### src/rtl/hash_receiver.sv
// Receive side of the string-checker hash link: reassembles an LSB-first byte stream
// into a NUM_BYTES-byte hash and flags malformed frames. Optional ARMED timeout: RX_TIMEOUT_EN.
module hash_receiver #(
    parameter int NUM_BYTES = 8,
    parameter int BYTE_W    = 8
`ifdef RX_TIMEOUT_EN
    ,
    parameter int TIMEOUT_CYCLES = 64
`endif
) (
    input  logic                        Clock,
    input  logic                        Reset,
    input  logic [BYTE_W-1:0]           hashData,
    input  logic                        z1,
    input  logic                        z2,
    output logic [NUM_BYTES*BYTE_W-1:0] HashOut,
    output logic                        HashValid,
    output logic                        WordSeen,
    output logic                        FrameError,
    output logic                        Busy,
    output logic [3:0]                  ByteCount
);

    localparam int HASH_W = NUM_BYTES * BYTE_W;
    // Only the bytes still waiting for the final one are held; the last byte goes straight to HashOut.
    localparam int SHR_W  = (NUM_BYTES - 1) * BYTE_W;
    localparam logic [3:0] LAST_IDX = 4'(NUM_BYTES - 1);
    localparam logic [3:0] FULL_CNT = 4'(NUM_BYTES);

    typedef enum logic [1:0] {
        IDLE  = 2'd0,
        ARMED = 2'd1,
        RECV  = 2'd2,
        DRAIN = 2'd3
    } state_t;

    state_t             state_q, state_d;
    logic [3:0]         cnt_q, cnt_d;
    logic [SHR_W-1:0]   shreg_q, shreg_d;
    logic [HASH_W-1:0]  hash_q, hash_d;
    logic               valid_q, valid_d;
    logic               err_q, err_d;
    logic               seen_q, seen_d;
    logic               long_q, long_d;
    logic [SHR_W-1:0]   shift_in;

`ifdef RX_TIMEOUT_EN
    localparam int TMO_W = $clog2(TIMEOUT_CYCLES + 1);
    logic [TMO_W-1:0]   tmo_q, tmo_d;
`endif

    assign shift_in = {hashData, shreg_q[SHR_W-1:BYTE_W]};

    always_comb begin
        state_d = state_q;
        cnt_d   = cnt_q;
        shreg_d = shreg_q;
        hash_d  = hash_q;
        valid_d = 1'b0;
        err_d   = 1'b0;
        seen_d  = seen_q;
        long_d  = long_q;
`ifdef RX_TIMEOUT_EN
        tmo_d   = tmo_q;
`endif
        unique case (state_q)
            IDLE: begin
                if (z1) begin
                    shreg_d = shift_in;
                    cnt_d   = 4'd1;
                    state_d = RECV;
                end else if (z2) begin
                    seen_d  = 1'b1;
                    state_d = ARMED;
`ifdef RX_TIMEOUT_EN
                    tmo_d   = '0;
`endif
                end
            end
            ARMED: begin
                if (z1) begin
                    shreg_d = shift_in;
                    cnt_d   = 4'd1;
                    seen_d  = 1'b0;
                    state_d = RECV;
                end
`ifdef RX_TIMEOUT_EN
                else if (tmo_q == TMO_W'(TIMEOUT_CYCLES - 1)) begin
                    err_d   = 1'b1;
                    seen_d  = 1'b0;
                    state_d = IDLE;
                end else begin
                    tmo_d   = tmo_q + 1'b1;
                end
`endif
            end
            RECV: begin
                if (z1) begin
                    shreg_d = shift_in;
                    if (cnt_q == LAST_IDX) begin
                        hash_d  = {hashData, shreg_q};
                        valid_d = 1'b1;
                        cnt_d   = FULL_CNT;
                        long_d  = 1'b0;
                        state_d = DRAIN;
                    end else begin
                        cnt_d   = cnt_q + 4'd1;
                    end
                end else begin
                    err_d   = 1'b1;
                    cnt_d   = 4'd0;
                    state_d = IDLE;
                end
            end
            DRAIN: begin
                // Extra bytes of a long frame are dropped; the error is reported only once.
                if (!z1) begin
                    cnt_d   = 4'd0;
                    state_d = IDLE;
                end else if (!long_q) begin
                    err_d   = 1'b1;
                    long_d  = 1'b1;
                end
            end
            default: begin
                state_d = IDLE;
            end
        endcase
    end

    always_ff @(posedge Clock or posedge Reset) begin
        if (Reset) begin
            state_q <= IDLE;
            cnt_q   <= 4'd0;
            shreg_q <= '0;
            hash_q  <= '0;
            valid_q <= 1'b0;
            err_q   <= 1'b0;
            seen_q  <= 1'b0;
            long_q  <= 1'b0;
        end else begin
            state_q <= state_d;
            cnt_q   <= cnt_d;
            shreg_q <= shreg_d;
            hash_q  <= hash_d;
            valid_q <= valid_d;
            err_q   <= err_d;
            seen_q  <= seen_d;
            long_q  <= long_d;
        end
    end

`ifdef RX_TIMEOUT_EN
    always_ff @(posedge Clock or posedge Reset) begin
        if (Reset) begin
            tmo_q <= '0;
        end else begin
            tmo_q <= tmo_d;
        end
    end
`endif

    assign HashOut    = hash_q;
    assign HashValid  = valid_q;
    assign WordSeen   = seen_q;
    assign FrameError = err_q;
    assign ByteCount  = cnt_q;
    assign Busy       = (state_q == RECV) || (state_q == DRAIN);

endmodule
### config.mk
export PLATFORM = ihp-sg13g2
export DESIGN_NAME = hash_receiver
export DESIGN_NICKNAME = d
export VERILOG_FILES = /design/src/rtl/hash_receiver.sv
export SDC_FILE = /design/constraint.sdc
export NUM_CORES = 1
export LEC_CHECK = 0
export BUFFER_PORTS_ARGS = -buffer_cell sg13g2_buf_4
export CAP_MARGIN = 30
export CORE_MARGIN = 24
export CORE_UTILIZATION = 55
export DETAILED_ROUTE_END_ITERATION = 10
export GPL_TIMING_DRIVEN = 0
export PLACE_DENSITY_LB_ADDON = 0.2
export SETUP_SLACK_MARGIN = 0.2
export SLEW_MARGIN = 20
export SYNTH_ARGS = -nofsm -noshare
export SYNTH_HDL_FRONTEND = slang
export SYNTH_SLANG_ARGS = --single-unit
export TNS_END_PERCENT = 30
### constraint.sdc
create_clock -name Clock -period 9.1 [get_ports Clock]
set_input_delay 1.365 -clock Clock [delete_from_list [all_inputs] [get_ports Clock]]
set_output_delay 1.365 -clock Clock [all_outputs]
set_load 0.02 [all_outputs]
# Word-level counts from Yosys, hierarchy flattened
# Index checks and enable logic that the tools add are counted.
# totals
input_bits,12
output_inout_bits,72
rom_bits,0
register_bits,130
memories,0
mem_bits_rw,0
latchBits,0
wordCells,62
# op_classes
magnitude_cmp,0
reduce_logical,12
mul,0
div,0
muxes,27
bitwise_logic,0
n_addsub,1
shift,0
n_eq_ne,14
# op_table
cell,count
4-bit 2-to-1 mux,4
"2-bit != test, second input constant",7
1-bit 2-to-1 mux,12
2-bit 2-to-1 mux,6
4-bit one-hot mux with 3 select lines,1
4-bit AND reduction,3
2-bit one-hot mux with 4 select lines,1
"3-bit != test, second input constant",2
1-bit one-hot mux with 2 select lines,3
"4-bit by 1-bit adder with 4-bit output, second input constant",1
"2-bit equality test, second input constant",2
"4-bit by 3-bit equality test with 1-bit output, second input constant",1
2-bit AND reduction,2
2-bit nonzero test,2
3-bit AND reduction,1
3-bit OR reduction,1
"2-bit by 1-bit equality test with 1-bit output, second input constant",1
2-bit logical NOT,1
"2-bit by 1-bit != test with 1-bit output, second input constant",1
2-bit OR reduction,1
1-bit logical OR,1

# Logic depth before layout (Yosys ltp)
# Gate-level depths: netlist of the first run.
# depth
ltp_word,4
ltp_mapped,6
ltp_nobuf,3

# Worst setup path after synthesis of the first run
# Ideal clock, no wire load.
# synth_path
path_type,input-to-reg
from,input z1
to,register shreg_q[0]
n_path_buf,3
setup_time_ns,0.122
required_ns,8.978
setup_slack_ns,6.888
path_stages,6
arrival_time_ns,2.090
path_cell_list,buf_2 inv_1 a21oi_1 buf_2 buf_2 mux2_1
# synth_between
elab_chain_cells,1
# synth_lines
element,line_no,rtl
start: declaration,14,"input logic z1,"
2-bit AND reduction (no source line),--,
end signal: assignment,144,shreg_q <= shreg_d;
end: declaration,39,"logic [SHR_W-1:0] shreg_q, shreg_d;"
# No other way between the ends.
# A chain may end at the register's enable or synchronous reset.

# Worst setup path after layout of the first run
# layout_path
from,input z1
to,register shreg_q[5]
# The elaborated chain is that of the path after synthesis.

==> flow_summary.json, run 1 <==
{
  "outcome": "finished with violations",
  "violations": "fanout limit",
  "clock_path_buffers": 3,
  "netlist.area_leader.share_pct": 69.7,
  "io_pins": 84,
  "grt.total_usage_pct": 6.94,
  "grt_pass1_vias": 3214,
  "initial_core_util_pct": 57.0,
  "netlist_area_sq_um": 9140,
  "ys_seq_elements": 130,
  "hold_viol": 0,
  "ys_seq_area_share_pct": 69.7,
  "drive_above_1_share_pct": 31.2,
  "final_nets": 490,
  "p_leak_uw": 0.389,
  "synthTopCellsByCount": "dfrbpq_1 (130), mux2_1 (120), buf_2 (9)",
  "end_kind": "register",
  "drt-total-wl_mm": 15.5,
  "max-cap-violations": 0,
  "yosysMostFrequentCell": "dfrbpq_1",
  "p_per_area_nw_per_um2": 125,
  "avgRoutedWirePerCell_microns": 32.4,
  "synth_top_flop_cell": "dfrbpq_1",
  "die-width_microns": 177,
  "die_h_microns": 177,
  "vdd_ir_drop_max_v": 0.000605,
  "grt_pass1_wl_mm": 23.6,
  "path_class": "in -> reg",
  "synth_comb_area_leader": "multiplexers",
  "drtIter0Drc": 99,
  "die-area_sq_um": 31300,
  "clock_skew_ns": 0.00605,
  "num_rows": 33,
  "syn_to_final_growth_pct": 25.7,
  "postPlaceCellArea_sq_um": 10600,
  "htree_levels": 5,
  "worst_ep_required_time_ns": 9.40,
  "cts.clk_slew.worst_paths_ns": 0.03,
  "fillCellCount": 631,
  "worstPathMaxFanout": 8,
  "rsz0062_at_grt": "no",
  "min_period_ns": 2.60,
  "hp-class": "reg -> reg",
  "post_cts_resized": 0,
  "dp_hpwl_mm": 11.7,
  "synth_fp_nets": 318,
  "synth_compound_area_share_pct": 1.45,
  "clock-sinks": 130,
  "fmax_mhz": 384,
  "cts_root_buffer": "buf_4",
  "final.setup.tns_ns": 0,
  "p_total_uw": 1430,
  "setup_viol": 0,
  "reg2reg_depth": 9,
  "ant_nets": 0,
  "finalInstanceArea_sq_um": 11500,
  "route.detailed.drc": 0,
  "maxSlewViolCount": 0,
  "synth_xor_area_share_pct": 0.159,
  "viasPerCell": 6.12,
  "relSlewSlack_pct": 86.7,
  "syn_inst": 306,
  "cts_tree": "done",
  "core-area_sq_um": 16000,
  "grt_antenna_before_repair": 0,
  "taps": 0,
  "crit_arrival_ns": 2.90,
  "dr.pass1.iters": 4,
  "synth_top_cell_by_area": "dfrbpq_1",
  "post-cts-setup-buffers": 0,
  "clk_latency_ns": 0.42,
  "synthTopCellsByArea": "dfrbpq_1 (70%), mux2_1 (24%), buf_8 (1.0%), buf_2 (0.89%), o21ai_1 (0.69%)",
  "start_kind": "input pin",
  "grt_overflow_total": 0,
  "numCtsBuffers": 49,
  "gp_congestion": 0.507,
  "avgSynthCellArea_sq_um": 29.9,
  "vias": 2923,
  "grt_max_degree": 17,
  "diodes": 0,
  "synthDistinctLibCells": 26,
  "r2r_setup_slack_ns": 7.11,
  "cts-hold-fix-buffers": 0,
  "yosysWarningCount": 1,
  "whs_path_depth": 2,
  "finalCritPeriodShare_pct": 28.6,
  "synth_mux_area_share_pct": 23.8,
  "synthSimpleGateAreaFrac_pct": 2.26,
  "drv_fanout": 1,
  "io_buffers": 83,
  "tightestPinTransition_ns": 0.333
}
-- cell type report --
type / instances / area [sq um] / share of cell area (%)
buffer: 17 / 220 / 1.91
multi-input combinational: 155 / 2530 / 22.0
clock buffer: 49 / 856 / 7.45
inverter: 4 / 21.8 / 0.190
timing repair buffer: 121 / 1480 / 12.9
sequential: 130 / 6370 / 55.4
clock inverter: 2 / 10.9 / 0.0948
-- flip-flops by register name, indices dropped and copies added, names as in the netlist --
signal,cells
ByteCount,4
FrameError,1
HashOut,64
HashValid,1
WordSeen,1
long_q,1
shreg_q,56
state_q,2
-- per-stage QoR --
stage          cells  worst slack (ns)  util, %  hold slack (ns)
3_3_place_gp     389              4.50     64.5            0.288
4_1_cts          478              6.47     71.6            0.304
6_report         478              6.50     71.6            0.302
2_1_floorplan    306              5.30        -            0.275
5_1_grt          478              6.37     71.6            0.311
3_5_place_dp     427              6.05     66.2            0.293
-- layout by cell type, fill, tap and decap left out, types with 3 or more instances in the layout --
cell and instances:
a21oi_1 5, inv_1 6, buf_8 20, buf_2 9
nand2_1 5, mux2_1 120, dfrbpq_1 130, buf_4 118
buf_1 40, nand3b_1 3, o21ai_1 7
-- path summary, 6_finish.rpt --
| path | startpoint | endpoint |
|---|---|---|
| worst max-delay path | z1 | shreg_q[5] |
| worst min register to register | long_q | long_q |
| worst min-delay path | long_q | long_q |
| worst max register to register | state_q[1] | HashOut[9] |
| min in group asynchronous | Reset | shreg_q[19] |
| max in group asynchronous | Reset | HashOut[36] |
-- logic make-up after synthesis --
kind of cell / after synthesis
DFF: 130
muxes: 120
and+or+nand+nor: 20
xor gates and xnor gates: 1
AOI/OAI and AO/OA: 14
buffers and inverters: 21
-- power breakdown --
group | internal, uW | switching (uW)
registers | 886 | 39.7
logic | 57.1 | 31.9
clock network | 261 | 156
total | 1200 | 228
-- worst max-delay path: stages --
cell and delay, ns:
buf_4 0.07, buf_2 0.08, buf_1 0.15, inv_1 0.11, a21oi_1 0.12, buf_2 0.14
buf_1 0.24, buf_2 0.18, buf_1 0.23, mux2_1 0.23
-- layer usage --
metal   vias up  global-route usage [%]  wire length [microns]
Metal5        -                       0                      0
Metal4        0                       0                    264
Metal3       36                    10.7                   6740
Metal2     1332                    17.8                   8470
Metal1     1555                       -                      -
Note: power is estimated with default switching activity, not from simulation.
==> run 2, diff against run 1 <==
Settings changed: ABC_AREA from default to 1.
Clock period 9.1 ns to 2.7 ns, I/O delays scaled along.
==> flow_summary.json, run 2 <==
{
  "outcome": "finished with violations",
  "violations": "fanout limit",
  "post-cts-setup-buffers": 0,
  "ant_nets": 0,
  "htree_levels": 5,
  "die-area_sq_um": 31800,
  "avgRoutedWirePerCell_microns": 26.8,
  "final_cell_mix": "nand2_1 (134), dfrbpq_1 (130), o21ai_1 (127), buf_4 (127), inv_1 (76)",
  "p_int_uw": 3980,
  "worstPathMaxFanout": 8,
  "worst_slack_ns": 1.22,
  "cts_tree": "done",
  "syn_to_final_growth_pct": 25.9,
  "avgSynthCellArea_sq_um": 18.4,
  "fmax_mhz": 677,
  "numCtsBuffers": 49,
  "synthDistinctLibCells": 13,
  "synthTopCellsByCount": "nand2_1 (134), dfrbpq_1 (130), o21ai_1 (127)",
  "start_kind": "register",
  "clk_latency_ns": 0.42,
  "clock-sinks": 130,
  "cts-hold-fix-buffers": 0,
  "clockPowerShare_pct": 29.2,
  "initial_core_util_pct": 57.6,
  "maxSlewViolCount": 0,
  "tightestPinTransition_ns": 0.241,
  "p_per_area_nw_per_um2": 416,
  "finalCritPeriodShare_pct": 54.7,
  "p_seq_share_pct": 62.5,
  "drive_above_1_share_pct": 22.6,
  "final_nets": 703,
  "setup_viol": 0,
  "fillCellCount": 723,
  "grt_antenna_before_repair": 0,
  "ys_seq_elements": 130,
  "place_ws_ns": 1.00,
  "final.setup.tns_ns": 0,
  "post_cts_resized": 0,
  "hold_viol": 0,
  "yosysMostFrequentCell": "nand2_1",
  "netlist_area_sq_um": 9340,
  "wl_metal3_mm": 7.91,
  "synth_fp_nets": 521,
  "min_period_ns": 1.48,
  "diodes": 0,
  "drv_fanout": 1,
  "synthTopCellsByArea": "dfrbpq_1 (68%), o21ai_1 (12%), nand2_1 (10%), inv_1 (4.4%), buf_4 (1.7%)",
  "vias": 4069,
  "worst_ep_required_time_ns": 2.98,
  "cts.clk_slew.worst_paths_ns": 0.04,
  "synth_top_flop_cell": "dfrbpq_1",
  "hp-class": "in -> reg",
  "route.detailed.drc": 0,
  "clock_path_buffers": 3,
  "dp_hpwl_mm": 14.1,
  "die-width_microns": 178,
  "path_class": "reg -> reg",
  "drtIter0Drc": 283,
  "wl_metal2_mm": 10.3,
  "netlist.area_leader.share_pct": 68.2,
  "syn_inst": 509,
  "grt_pass1_wl_mm": 29.0,
  "final_common_cell": "nand2_1",
  "drt-total-wl_mm": 18.5,
  "end_kind": "register",
  "taps": 0,
  "die_h_microns": 178,
  "cts_root_buffer": "buf_4",
  "p_leak_uw": 0.364,
  "dr.pass1.iters": 4,
  "startpoint": "state_q[1]",
  "num_rows": 33,
  "wl_metal4_microns": 343,
  "clock_skew_ns": 0.00783,
  "vdd_ir_drop_max_v": 0.00748,
  "ys_seq_area_share_pct": 68.2,
  "comb_power_share_pct": 8.2,
  "largest_register_ffs": 64,
  "max-cap-violations": 0,
  "core-area_sq_um": 16200,
  "grt_overflow_total": 0,
  "worstHoldStart": "z1",
  "r2r-start": "state_q[1]",
  "yosysWarningCount": 1,
  "switching_share_pct": 18.6,
  "io_buffers": 83,
  "grt_max_degree": 17,
  "grt.total_usage_pct": 8.06,
  "gp_congestion": 0.502,
  "synth_top_cell_by_area": "dfrbpq_1",
  "rsz0062_at_grt": "no",
  "crit_arrival_ns": 1.76,
  "switchingPower_uw": 907,
  "viasPerCell": 5.89,
  "relSlewSlack_pct": 90.4,
  "io_pins": 84,
  "grt_pass1_vias": 4243
}
## run 2: area by class of cell
cell class / instances / area (sq um) / share of cell area [%]
clock buffer: 49 / 856 / 7.28
inverter: 75 / 410 / 3.49
sequential: 130 / 6370 / 54.1
clock inverter: 2 / 10.9 / 0.0925
multi-input combinational: 276 / 2260 / 19.3
buffer: 28 / 299 / 2.55
timing repair buffer: 131 / 1550 / 13.2
## run 2: worst paths after layout
| kind | to | slack, ns | cells past startpoint |
|---|---|---|---|
| max in group asynchronous | shreg_q[11] | 1.61 | 6 |
| min reg2reg | shreg_q[20] | 0.29 | 2 |
| min | state_q[1] | 0.15 | 2 |
| max | HashOut[40] | 1.22 | 8 |
| max reg2reg | HashOut[40] | 1.22 | 8 |
| min in group asynchronous | shreg_q[50] | 0.36 | 3 |
## run 2: metal layers
layer | share of wire (%) | up-vias | GRT usage [%]
Metal1 | - | 2078 | -
Metal2 | 55 | 1898 | 21.0
Metal3 | 43 | 91 | 12.2
Metal4 | 1.9 | 2 | 0.0999
Metal5 | 0.011 | - | 0
## run 2: cells by family after synthesis
family | share of synthesized area, %
AOI/OAI and AO/OA | 12.7
buffers and inverters | 7.58
DFF | 68.2
and+or+nand+nor | 11.5
## run 2: per-stage QoR
stage / instances / hold slack, ns / util (%) / area, sq um / total power, uW
final: 691 / 0.152 / 72.5 / 11800 / 4890
after global placement: 592 / 0.278 / 65.0 / 10500 / 3450
after CTS: 691 / 0.138 / 72.5 / 11800 / 4900
after detailed placement: 640 / 0.280 / 67.1 / 10900 / 3480
after global routing: 691 / 0.123 / 72.5 / 11800 / 5070
after floorplan: 509 / 0.259 / - / 9340 / 3310
## run 2: power by group through the flow
stage	sequential, uW	combinational, uW	clock (uW)
after global placement	3080	366	0
after floorplan	3070	239	0
after detailed placement	3080	399	0
after global routing	3080	455	1540
after CTS	3060	404	1430
final	3060	403	1430
## run 2: critical path, stage by stage (launching register included)
cell,delay (ns)
dfrbpq_1,0.23
nand2_1,0.14
nor2_2,0.14
nand2_2,0.12
buf_4,0.11
buf_1,0.19
buf_4,0.13
buf_1,0.15
o21ai_1,0.13
